--- src/rtl/disp_page_seq.sv ---
// Registered page selector for an N-digit seven-segment bus: static pages plus
// a marquee scroll and a blinking view of the score, sharing one divider.
module disp_page_seq #(
    parameter int unsigned     NUM_DIGITS = 6,
    parameter int unsigned     SEG_W      = 8,
    parameter logic [SEG_W-1:0] DASH_CODE  = 8'h3F,
    parameter logic [SEG_W-1:0] BLANK_CODE = 8'h7F,
    parameter int unsigned     SCROLL_DIV = 25000000,
    parameter int unsigned     BLINK_DIV  = 12500000
) (
    input  logic                        clk,
    input  logic                        rst,
    input  logic [2:0]                  mode,
    input  logic [SEG_W-1:0]            mode_disp,
    input  logic [NUM_DIGITS*SEG_W-1:0] scram_bus,
    input  logic [NUM_DIGITS*SEG_W-1:0] score_bus,
    output logic [NUM_DIGITS*SEG_W-1:0] disp_bus,
    output logic                        scroll_wrap,
    output logic                        blink_phase
);

    localparam int unsigned DIV_MAX = (SCROLL_DIV > BLINK_DIV) ? SCROLL_DIV : BLINK_DIV;
    localparam int unsigned CNT_W   = (DIV_MAX > 1) ? $clog2(DIV_MAX) : 1;
    localparam int unsigned V_LEN   = 2 * NUM_DIGITS;
    localparam int unsigned P_W     = $clog2(V_LEN);

    localparam logic [2:0] ModeGlyph  = 3'd1;
    localparam logic [2:0] ModeScram  = 3'd2;
    localparam logic [2:0] ModeScore  = 3'd3;
    localparam logic [2:0] ModeScroll = 3'd4;
    localparam logic [2:0] ModeBlink  = 3'd5;

    logic [2:0]                  mode_q;
    logic [CNT_W-1:0]            cnt_q, cnt_d;
    logic [P_W-1:0]              p_q, p_d;
    logic                        phase_q, phase_d;
    logic                        wrap_q, wrap_d;
    logic [NUM_DIGITS*SEG_W-1:0] disp_q, disp_d;

    // Divider and position/phase state; everything falls back to 0 on mode entry
    // and in the static modes.
    always_comb begin
        cnt_d   = '0;
        p_d     = '0;
        phase_d = 1'b0;
        wrap_d  = 1'b0;
        if (mode == mode_q) begin
            if (mode == ModeScroll) begin
                p_d = p_q;
                if (cnt_q == CNT_W'(SCROLL_DIV - 1)) begin
                    if (p_q == P_W'(V_LEN - 1)) begin
                        p_d    = '0;
                        wrap_d = 1'b1;
                    end else begin
                        p_d = p_q + P_W'(1);
                    end
                end else begin
                    cnt_d = cnt_q + CNT_W'(1);
                end
            end else if (mode == ModeBlink) begin
                phase_d = phase_q;
                if (cnt_q == CNT_W'(BLINK_DIV - 1)) begin
                    phase_d = ~phase_q;
                end else begin
                    cnt_d = cnt_q + CNT_W'(1);
                end
            end
        end
    end

    always_comb begin
        int unsigned idx;
        disp_d = {NUM_DIGITS{DASH_CODE}};
        idx    = 0;
        unique case (mode)
            ModeGlyph:  disp_d[SEG_W-1:0] = mode_disp;
            ModeScram:  disp_d = scram_bus;
            ModeScore:  disp_d = score_bus;
            ModeScroll: begin
                // Virtual string: score digits followed by N dashes.
                for (int unsigned i = 0; i < NUM_DIGITS; i++) begin
                    idx = (i + 32'(p_d)) % V_LEN;
                    if (idx < NUM_DIGITS) begin
                        disp_d[i*SEG_W +: SEG_W] = score_bus[idx*SEG_W +: SEG_W];
                    end
                end
            end
            ModeBlink:  disp_d = phase_d ? {NUM_DIGITS{BLANK_CODE}} : score_bus;
            default:    disp_d = {NUM_DIGITS{DASH_CODE}};
        endcase
    end

    always_ff @(posedge clk) begin
        if (rst) begin
            mode_q  <= '0;
            cnt_q   <= '0;
            p_q     <= '0;
            phase_q <= 1'b0;
            wrap_q  <= 1'b0;
            disp_q  <= {NUM_DIGITS{DASH_CODE}};
        end else begin
            mode_q  <= mode;
            cnt_q   <= cnt_d;
            p_q     <= p_d;
            phase_q <= phase_d;
            wrap_q  <= wrap_d;
            disp_q  <= disp_d;
        end
    end

    assign disp_bus    = disp_q;
    assign scroll_wrap = wrap_q;
    assign blink_phase = phase_q;

endmodule
--- config.mk ---
export PLATFORM = ihp-sg13g2
export DESIGN_NAME = disp_page_seq
export DESIGN_NICKNAME = d
export VERILOG_FILES = /design/src/rtl/disp_page_seq.sv
export SDC_FILE = /design/constraint.sdc
export NUM_CORES = 1
export LEC_CHECK = 0
export ABC_AREA = 1
export BUFFER_PORTS_ARGS = -buffer_cell sg13g2_buf_2
export CAP_MARGIN = 5
export CORE_ASPECT_RATIO = 1.5
export CORE_UTILIZATION = 50
export DETAILED_ROUTE_END_ITERATION = 8
export GPL_TIMING_DRIVEN = 0
export PLACE_DENSITY = 0.85
export SYNTH_ARGS = -nofsm -noshare
export SYNTH_HDL_FRONTEND = slang
export SYNTH_SLANG_ARGS = --single-unit
--- constraint.sdc ---
create_clock -name clk -period 2.4 [get_ports clk]
set_input_delay 0.6 -clock clk [delete_from_list [all_inputs] [get_ports clk]]
set_output_delay 0.6 -clock clk [all_outputs]
set_load 0.01 [all_outputs]
==> results of run 1 <==
==> cells in the mapped netlist (2+ instances only) <==
library cell | instances | area, um2
a22oi_1 | 11 | 119.3
buf_4 | 5 | 72.58
and2_1 | 8 | 72.58
nand3_1 | 50 | 453.6
nor2_1 | 72 | 522.5
buf_2 | 11 | 99.79
nor2b_1 | 10 | 90.72
a221oi_1 | 36 | 522.5
inv_4 | 2 | 21.77
nor2_2 | 11 | 119.8
nand2_1 | 317 | 2301
nor3_1 | 21 | 190.5
nand4_1 | 16 | 174.2
a21oi_1 | 40 | 362.9
nand2_2 | 12 | 130.6
nor2b_2 | 7 | 88.91
xnor2_1 | 6 | 87.09
inv_2 | 4 | 29.03
buf_1 | 28 | 203.2
nor4_1 | 4 | 43.55
dfrbpq_1 | 82 | 4017
o21ai_1 | 67 | 607.8
inv_1 | 72 | 391.9
nand2b_1 | 6 | 54.43
==> layer usage <==
metal | vias to the layer above | share of wire (%) | global-route usage (%)
Metal4 | 11 | 14 | 1.506
Metal2 | 3290 | 47 | 34.78
Metal5 | - | 0.21 | 0
Metal3 | 564 | 39 | 18.06
Metal1 | 3627 | - | -
==> power groups by stage <==
stage / Clock (uW) / Combinational, uW / Sequential (uW)
2_1_floorplan: 0 / 150 / 1880
3_3_place_gp: 0 / 326 / 1870
3_5_place_dp: 0 / 339 / 1870
4_1_cts: 1510 / 343 / 1860
5_1_grt: 1580 / 389 / 1860
6_report: 1490 / 356 / 1860
==> worst reg2reg max path, stage by stage (launching register included) <==
cell      delay [ns]
dfrbpq_1        0.20
nand3_1         0.12
nor2b_2         0.13
nand2_2         0.08
nor2_2          0.07
buf_2           0.13
nand3_1         0.09
buf_1           0.13
nand3_1         0.06
buf_4           0.12
nand2_2         0.08
nand2_1         0.05
buf_4           0.11
buf_4           0.11
inv_4           0.05
buf_2           0.08
buf_4           0.09
nor2_1          0.14
nor2b_2         0.07
buf_8           0.09
nand2_2         0.05
nand2_1         0.06
nand2_1         0.05
==> cells by family after synthesis <==
| kind of cell | Yosys count |
|---|---|
| flops | 82 |
| other cells | 1 |
| compound gates | 154 |
| simple gates | 536 |
| buf+inv | 122 |
| xor+xnor | 7 |
==> flip-flops by register name, summed over array words and instances, names as in the netlist <==
name,count
mode_q,3
blink_phase,1
p_q,4
disp_bus,48
cnt_q,25
scroll_wrap,1
==> cell type report <==
cell class / count / area (um2) / share of cell area [%]
multi-input cells: 697 / 6058 / 41.88
plain buffers: 43 / 368.3 / 2.546
repair buffers: 229 / 2156 / 14.90
tie cells: 82 / 595.1 / 4.114
clock inverters: 14 / 76.20 / 0.5268
flip-flops and latches: 82 / 4017 / 27.77
inverters: 78 / 446.3 / 3.085
clock buffers: 17 / 749.3 / 5.180
==> what timing repair did <==
action / in CTS / in global routing
gates resized for setup: 17 / 50
setup endpoints to repair: 48 / 46
pin swaps: 8 / 20
setup buffers: 6 / 20
==> worst min path at each step <==
stage,slack [ns],from,cells past startpoint,to
finish,0.29,cnt_q[0],1,cnt_q[0]
global route,0.32,cnt_q[21],2,cnt_q[21]
floorplan,0.26,cnt_q[0],1,cnt_q[0]
global placement,0.28,cnt_q[0],1,cnt_q[0]
detailed placement,0.29,cnt_q[0],1,cnt_q[0]
CTS,0.29,cnt_q[0],1,cnt_q[0]
==> metrics by stage <==
stage / util (%) / worst slack (ns) / power, uW / area [um2] / hold slack [ns]
after floorplan: - / 0.3510 / 2035 / 11420 / 0.2586
after global routing: 68.13 / -0.1495 / 3828 / 14470 / 0.3226
after detailed placement: 62.05 / -0.7105 / 2214 / 13180 / 0.2852
after global placement: 60.51 / -0.2304 / 2200 / 12850 / 0.2765
after CTS: 66.44 / 0.0003115 / 3713 / 14110 / 0.2940
final: 68.13 / -0.01014 / 3703 / 14470 / 0.2876
==> qor.yml, run 1 <==
grt:
  first_global_vias: 6765
  grt_pass1_wl_um: 47630
  grt_remaining_overflow: 0
  grt_start_max_net_pins: 17
  antenna_found_initial: 0
  gr-usage-all-layers_pct: 13.05
sta:
  fanout_violations: 1
  skew_ns: 0.009816
  setup_viol: 3
  setup-tns-final_ns: -0.01605
  tightest_slew_ns: 0.4303
  finalCriticalPeriod_ns: 2.410
  timing.final.crit_share_pct: 100.4
  setup_ws_ns: -0.01014
  hold_viol: 0
  slew_headroom_pct: 82.84
  drv_slew: 0
  clock.fmax_mhz: 414.9
floorplanning:
  die_h_um: 215.2
  die_w_um: 155.2
  die_area_mm2: 0.03339
  coreArea_mm2: 0.02123
  taps: 0
  rows: 47
  start_util_pct: 51.00
  ios: 159
clocking:
  cts-root-buf: "buf_8"
  clkLatencyLatePin_ns: 0.30
  cts_made_buffers: 17
  htreeDepth: 4
  cts_buffer_depth: 2
  cts_tree: "done"
  cts_hold_buf: 0
  clk_pin_slew_ns: 0.03
  cts_sinks: 82
synth:
  avgSynthCellArea_um2: 12.00
  netlist_area_mm2: 0.01083
  synth-xor-area-share_pct: 0.9384
  synth_comb_area_leader: "simple AND/OR/NAND/NOR gates"
  synth_ff_type: "dfrbpq_1"
  synthMuxAreaShare_pct: 0
  synth_seq_cells: 82
  yosysSeqAreaShare_pct: 37.10
  synth.distinct_cells: 28
  synth_simple_gate_area_share_pct: 39.45
  syn_inst: 902
  synth_compound_area_share_pct: 14.89
  synth_warnings: 1
min_path:
  hp-class: "reg2reg"
placed_design:
  gp_congestion: 0.6314
  portBuffers: 158
  dp_hpwl_um: 27070
  place_inst: 1186
detailed_routing:
  dr.first_iter.drc_count: 950
  vias: 7492
  wl_metal3_um: 12760
  drt-metal2-wl_um: 15370
  post-route-drc-count: 0
  ant_nets: 0
  first_pass_iters: 5
  wl_metal4_um: 4702
  wl_per_cell_um: 26.50
  vias_per_cell: 6.032
  wirelength_um: 32910
cells_and_area:
  n_antenna_cell: 0
  syn_to_final_growth_pct: 33.60
  fin_cells: 1242
  nNetsFinal: 1339
  drive_gt1_share_pct: 22.38
  final_cell_mix: "nand2_1, buf_2, inv_1"
  n_fill_cell: 1147
  final_common_cell: "nand2_1"
power_and_ir_drop:
  switchingPower_uw: 693.5
  swShare_pct: 18.72
  p_int_uw: 3009
  p_seq_share_pct: 50.2
  powerDensity_mw_per_mm2: 256.0
  pwr-share-comb_pct: 9.6
  peakVddDrop_v: 0.004930
  power.leakage_uw: 0.4962
  clkPwrFrac_pct: 40.2
setup_path:
  crit_path_start: "mode[2]"
  path_class: "in2reg"
  start_kind: "input pin"
  slowest_stage: "nor2_2"
  crit_arrival_ns: 2.59
  required_ns: 2.58
  r2r_start: "cnt_q[0]"
  cp.depth: 24
  slowest_delay_ns: 0.15
  cp_cell_sequence: "buf_2, inv_2, nor2_2, inv_2, nor2_2, buf_4, buf_16, inv_4, nor2_2, buf_1, buf_1, nand2_1, nor2_2, nand2_1, nand2_1, nand2_2, nand2_2, buf_2, nor2_1, nor2b_2, buf_8, nand2_2, nand2_1, nand2_1"
  reg2regPathDepth: 22
  worstReg2RegEnd: "disp_bus[27]"
  crit_family: "simple AND/OR/NAND/NOR gates"
  crit_buf_inv: 10
  endpoint_kind: "flop"
  rrSetupSlack_ns: 0.14
  crit_top_cell: "nand2_1"
  crit_end: "disp_bus[27]"
  worstPathMaxFanout: 8
outcome:
  violations: "fanout limit, setup timing"
  status: "complete, but fails checks"
flow_run:
  maxCapViolations: 0
No activity file was read; power rests on OpenSTA's default activity.
==> run 2, diff against run 1 <==
--- a/config.mk
+++ b/config.mk
@@ -10,8 +10,10 @@
 export CAP_MARGIN = 5
 export CORE_ASPECT_RATIO = 1.5
 export CORE_UTILIZATION = 50
+export CTS_BUF_LIST = sg13g2_buf_16
 export DETAILED_ROUTE_END_ITERATION = 8
 export GPL_TIMING_DRIVEN = 0
+export MAX_ROUTING_LAYER = Metal4
 export PLACE_DENSITY = 0.85
 export SYNTH_ARGS = -nofsm -noshare
 export SYNTH_HDL_FRONTEND = slang
==> run 2 against run 1 <==
Compared with the run above:
- the flow still finishes with violations (fanout limit, setup timing)
- clock skew grew 0.0084 ns
- utilization grew 0.67 points
- sequential power is essentially flat
- setup slack lost 0.0048 ns
- critical path depth is the same
- critical path type unchanged
- critical endpoint unchanged
- largest cell class unchanged
- largest power group unchanged
==> qor.yml, run 2 (synthesized netlist as in run 1, its figures left out) <==
sta:
  setup-tns-final_ns: -0.01490  # +0.001150 ns
  skew_ns: 0.01824  # +0.008422 ns
  whs_ns: 0.2840  # -0.003655 ns
  setup_ws_ns: -0.01490  # -0.004756 ns
  drv_slew: 0  # unchanged
  fanout_violations: 1  # unchanged
  clock.fmax_mhz: 414.1  # -0.20%
  setup_viol: 1  # -2
  hold_viol: 0  # unchanged
  timing.final.crit_share_pct: 100.6  # +0.20 points
  tightest_slew_ns: 0.4375  # +0.007199 ns
  slew_headroom_pct: 82.55  # -0.29 points
  finalCriticalPeriod_ns: 2.415  # +0.004756 ns
cells_and_area:
  fin_cells: 1245  # +0.24%
  syn_to_final_growth_pct: 34.90
  design_area_mm2: 0.01461  # +0.98%
  nNetsFinal: 1342  # +0.22%
  final_cell_mix: "nand2_1, buf_2, inv_1, dfrbpq_1, tiehi"
  drive_gt1_share_pct: 23.13  # +0.75 points
  n_antenna_cell: 0  # unchanged
  final_common_cell: "nand2_1"
  largest_register_ffs: 48  # unchanged
  n_fill_cell: 1129  # -1.6%
power_and_ir_drop:
  powerDensity_mw_per_mm2: 255.1  # -0.34%
  peakVddDrop_v: 0.005379  # +9.1%
  power.leakage_uw: 0.4926  # -0.72%
grt:
  globalRoutemetal2Util_pct: 35.47  # +0.68 points
  first_global_vias: 6827  # +0.92%
  gr-usage-all-layers_pct: 18.25  # +5.2 points
  grt_pass1_wl_um: 47990  # +0.76%
  grt_remaining_overflow: 0  # unchanged
  busiest_layer: "Metal2"
  grt_start_max_net_pins: 17  # unchanged
  grt_use_metal3_pct: 17.96  # -0.11 points
  antenna_found_initial: 0  # unchanged
  grtUsagemetal4_pct: 1.424  # -0.082 points
detailed_routing:
  first_pass_iters: 5  # unchanged
  wl_per_cell_um: 26.63  # +0.52%
  post-route-drc-count: 0  # unchanged
  ant_nets: 0  # unchanged
  dr.first_iter.drc_count: 947  # -0.32%
  vias_per_cell: 6.093  # +1.0%
  wirelength_um: 33160  # +0.76%
  vias: 7586  # +1.3%
floorplanning:
  die_area_mm2: 0.03339  # unchanged
  coreArea_mm2: 0.02123  # unchanged
  die_h_um: 215.2  # unchanged
  taps: 0  # unchanged
  start_util_pct: 51.00  # unchanged
  rows: 47  # unchanged
  ios: 159  # unchanged
  die_w_um: 155.2  # unchanged
min_path:
  hold_depth: 1  # unchanged
  hp-class: "reg2reg"
setup_path:
  path_class: "in2reg"
  reg2regPathDepth: 22  # unchanged
  start_kind: "input pin"
  worstPathMaxFanout: 8  # unchanged
  crit_arrival_ns: 2.52  # -0.07 ns
  endpoint_kind: "flop"
  required_ns: 2.51  # -0.07 ns
clocking:
  cts_made_buffers: 17  # unchanged
  htreeDepth: 4  # unchanged
  cts_sinks: 82  # unchanged
  cts_hold_buf: 0  # unchanged
  cts_buffer_depth: 2  # unchanged
  cts_tree: "done"
  clk_pin_slew_ns: 0.03  # about the same
  clkLatencyLatePin_ns: 0.23  # -0.07 ns
  cts-root-buf: "buf_16"
placed_design:
  dp_hpwl_um: 27070  # unchanged
  place_inst: 1186  # unchanged
  portBuffers: 158  # unchanged
  gp_congestion: 0.7963  # +26%
  dpl_cell_area_mm2: 0.01318  # unchanged
flow_run:
  maxCapViolations: 0  # unchanged
outcome:
  violations: "fanout limit, setup timing"
  status: "complete, but fails checks"
[run 2: area by class of cell]
cell class | instances | area (um2) | area share (%)
Multi-Input combinational cell | 697 | 6075 | 41.58
Tie cell | 82 | 595.1 | 4.074
Clock buffer | 17 | 771.1 | 5.279
Sequential cell | 82 | 4017 | 27.50
Timing Repair Buffer | 232 | 2224 | 15.23
Inverter | 78 | 457.2 | 3.130
Buffer | 43 | 391.9 | 2.683
Clock inverter | 14 | 76.20 | 0.5217
[run 2: final timing paths]
check / from / endpoint / slack, ns
worst min-delay path: cnt_q[0] / cnt_q[0] / 0.28
worst max-delay path: mode[2] / disp_bus[27] / -0.01
worst min register to register: cnt_q[0] / cnt_q[0] / 0.28
worst max register to register: cnt_q[0] / disp_bus[27] / 0.15
[run 2: where the power goes]
| part | internal (uW) | switching (uW) |
|---|---|---|
| Sequential | 1850 | 7.69 |
| Clock | 1040 | 467 |
| Combinational | 144 | 216 |
| Total | 3040 | 691 |
[run 2: critical path: stages]
cell and delay, ns:
buf_4 0.08, inv_2 0.03, nor2_2 0.09, inv_2 0.05
nor2_2 0.07, buf_8 0.09, buf_16 0.08, inv_8 0.04
nor2_2 0.14, buf_1 0.11, buf_1 0.08, nand2_1 0.08
nor2_2 0.12, nand2_1 0.08, nand2_1 0.10, nand2_2 0.08
nand2_2 0.04, buf_2 0.12, nor2_1 0.09, nor2b_2 0.07
buf_8 0.09, nand2_2 0.07, nand2_1 0.05, nand2_1 0.06
[run 2: timing repair]
item | 4_1_cts | 5_1_grt
pin swaps | 11 | 24
setup buffers | 12 | 17
setup endpoints to repair | 48 | 44
resized for setup | 24 | 58
[run 2: layer usage]
layer / wire [um] / part of all wire (%)
Metal2: 15580 / 47
Metal3: 12970 / 39
Metal4: 4612 / 14
Metal5: 0 / 0
[run 2: stage by stage]
step	setup slack [ns]	utilization [%]	total power, uW
after floorplan	0.3510	-	2035
after global placement	-0.2304	60.51	2200
after detailed placement	-0.7105	62.05	2214
after CTS	0.02519	66.90	3737
after global routing	-0.06629	68.79	3855
final	-0.01490	68.79	3727
==> run 3, diff against run 2 <==
==> constraint.sdc (replaced) <==
create_clock -name clk -period 2.8 [get_ports clk]
set_input_delay 0.7 -clock clk [delete_from_list [all_inputs] [get_ports clk]]
set_output_delay 0.7 -clock clk [all_outputs]
set_load 0.01 [all_outputs]
==> run 3 against run 2 <==
Compared with the run above:
- via count is 1.2% lower
- utilization fell by 2.3 points
- sequential power down 14%
- critical path depth is 1 lower
- sequential share of layout area is 0.96 points higher
- hold slack improved by 0.0033 ns
- routed wire length fell by 2.4%
- combinational power fell by 17%
- design area is 3.4% lower
- the run ends with fanout limit unresolved
- final cell count fell by 1.7%
- clock skew about the same
- critical path type unchanged
- first-iteration DRC count is 10% lower
==> qor.yml, run 3 (synthesized netlist as in run 1, its figures left out) <==
placed_design:
  gp_congestion: 0.7963  # unchanged
  dp_hpwl_um: 27070  # unchanged
  portBuffers: 158  # unchanged
power_and_ir_drop:
  power.leakage_uw: 0.5084  # +3.2%
  peakVddDrop_v: 0.003897  # -28%
  powerDensity_mw_per_mm2: 225.5  # -12%
  clkPwrFrac_pct: 40.5  # about the same
  switchingPower_uw: 585.7  # -15%
  p_seq_share_pct: 50.1  # +0.2 points
  pwr-share-comb_pct: 9.4  # -0.3 points
  swShare_pct: 18.40  # -0.14 points
  p_int_uw: 2596  # -14%
floorplanning:
  die_h_um: 215.2  # unchanged
  start_util_pct: 51.00  # unchanged
  die_w_um: 155.2  # unchanged
  die_area_mm2: 0.03339  # unchanged
  coreArea_mm2: 0.02123  # unchanged
  taps: 0  # unchanged
  ios: 159  # unchanged
  rows: 47  # unchanged
detailed_routing:
  first_pass_iters: 5  # unchanged
  ant_nets: 0  # unchanged
  vias: 7492  # -1.2%
  wl_per_cell_um: 26.45  # -0.68%
  wirelength_um: 32380  # -2.4%
  vias_per_cell: 6.121  # +0.46%
  dr.first_iter.drc_count: 849  # -10%
  post-route-drc-count: 0  # unchanged
cells_and_area:
  syn_to_final_growth_pct: 30.35
  n_fill_cell: 1179  # +4.4%
  utilization_pct: 66.47  # -2.3 points
  final_cell_mix: "nand2_1, buf_2, inv_1"
  drive_gt1_share_pct: 19.77  # -3.4 points
  final_common_cell: "nand2_1"
  nNetsFinal: 1321  # -1.6%
  largest_register_ffs: 48  # unchanged
  n_antenna_cell: 0  # unchanged
setup_path:
  start_kind: "input pin"
  worstPathMaxFanout: 8  # unchanged
  required_ns: 2.91  # +0.40 ns
  path_class: "in2reg"
  endpoint_kind: "flop"
  crit_arrival_ns: 2.88  # +0.36 ns
grt:
  grt_start_max_net_pins: 17  # unchanged
  first_global_vias: 6779  # -0.70%
  grt_pass1_wl_um: 47610  # -0.80%
  antenna_found_initial: 0  # unchanged
  gr-usage-all-layers_pct: 18.12  # -0.13 points
  grt_remaining_overflow: 0  # unchanged
sta:
  clock.fmax_mhz: 360.0
  timing.final.crit_share_pct: 99.19
  fanout_violations: 1  # unchanged
  setup-tns-final_ns: 0  # +0.01490 ns
  tightest_slew_ns: 0.3938  # -0.04375 ns
  skew_ns: 0.01812  # -0.0001224 ns
  rsz0062_at_grt: "yes"
  setup_viol: 0  # -1
  slew_headroom_pct: 84.29  # +1.7 points
  hold_viol: 0  # unchanged
  drv_slew: 0  # unchanged
  whs_ns: 0.2873  # +0.003332 ns
  finalCriticalPeriod_ns: 2.777
clocking:
  clkLatencyLatePin_ns: 0.22  # about the same
  cts_hold_buf: 0  # unchanged
  cts_made_buffers: 17  # unchanged
  clk_pin_slew_ns: 0.03  # about the same
  cts_tree: "done"
  cts-root-buf: "buf_16"
  cts_sinks: 82  # unchanged
  cts_buffer_depth: 2  # unchanged
  htreeDepth: 4  # unchanged
outcome:
  status: "complete, but fails checks"
  violations: "fanout limit"
min_path:
  hp-class: "reg2reg"
flow_run:
  maxCapViolations: 0  # unchanged
-- run 3: cell types whose count changed in the layout (fill, tap and decap cells not counted), moves of 6 or more --
cell and delta:
buf_4 -9, buf_8 -6, nand2_1 +17, nand2_2 -17
-- run 3: stage by stage --
stage	setup WS (ns)	power (uW)	instances	instance area, um2
global placement	0.06962	1886	1141	12850
detailed placement	-0.4105	1897	1186	13180
global route	-0.02945	3296	1224	14110
CTS	0.002971	3200	1217	14030
finish	0.02257	3183	1224	14110
floorplan	0.6510	1744	983	11420
-- run 3: power groups by stage --
stage	combinational [uW]	clock, uW	sequential [uW]
5_1_grt	327	1370	1600
3_3_place_gp	280	0	1610
3_5_place_dp	291	0	1610
4_1_cts	292	1310	1600
2_1_floorplan	129	0	1620
6_report	299	1290	1600
-- run 3: area by class of cell --
type / count / area, um2 / area share [%]
clock buffer: 17 / 771.1 / 5.463
timing repair buffer: 210 / 1843 / 13.06
tie: 82 / 595.1 / 4.216
inverter: 78 / 442.7 / 3.137
multi-input combinational: 697 / 5993 / 42.46
buffer: 44 / 375.6 / 2.661
clock inverter: 14 / 76.20 / 0.5399
sequential: 82 / 4017 / 28.46
-- run 3: repair_timing --
action / in CTS / in global routing
pin swaps: 0 / 7
setup buffers: 0 / 7
endpoints found under the setup margin: 38 / 37
gates resized for setup: 2 / 13
-- run 3: worst paths after layout --
kind | startpoint | to | slack, ns | cells after the start
min | cnt_q[0] | cnt_q[0] | 0.29 | 1
max reg2reg | cnt_q[0] | disp_bus[27] | 0.35 | 21
max | mode[2] | disp_bus[27] | 0.02 | 23
min reg2reg | cnt_q[0] | cnt_q[0] | 0.29 | 1
-- run 3: metal layers --
| metal | global-route usage [%] | wire length, um |
|---|---|---|
| Metal2 | 35.06 | 15090 |
| Metal3 | 17.95 | 12760 |
| Metal4 | 1.411 | 4525 |
| Metal5 | - | 0 |
-- run 3: critical path, cell delays in order --
cell and delay, ns:
buf_2 0.08, inv_2 0.04, nor2_2 0.08, inv_1 0.06
nor2_2 0.05, buf_4 0.10, buf_4 0.14, inv_4 0.08
nor2_2 0.15, nor2b_1 0.14, nand2_1 0.10, nand2_2 0.06
nand2_1 0.05, buf_4 0.08, buf_2 0.12, inv_4 0.06
buf_2 0.08, buf_1 0.16, nor2_1 0.11, nor2b_2 0.13
nand2_1 0.16, nand2_1 0.07, nand2_1 0.06
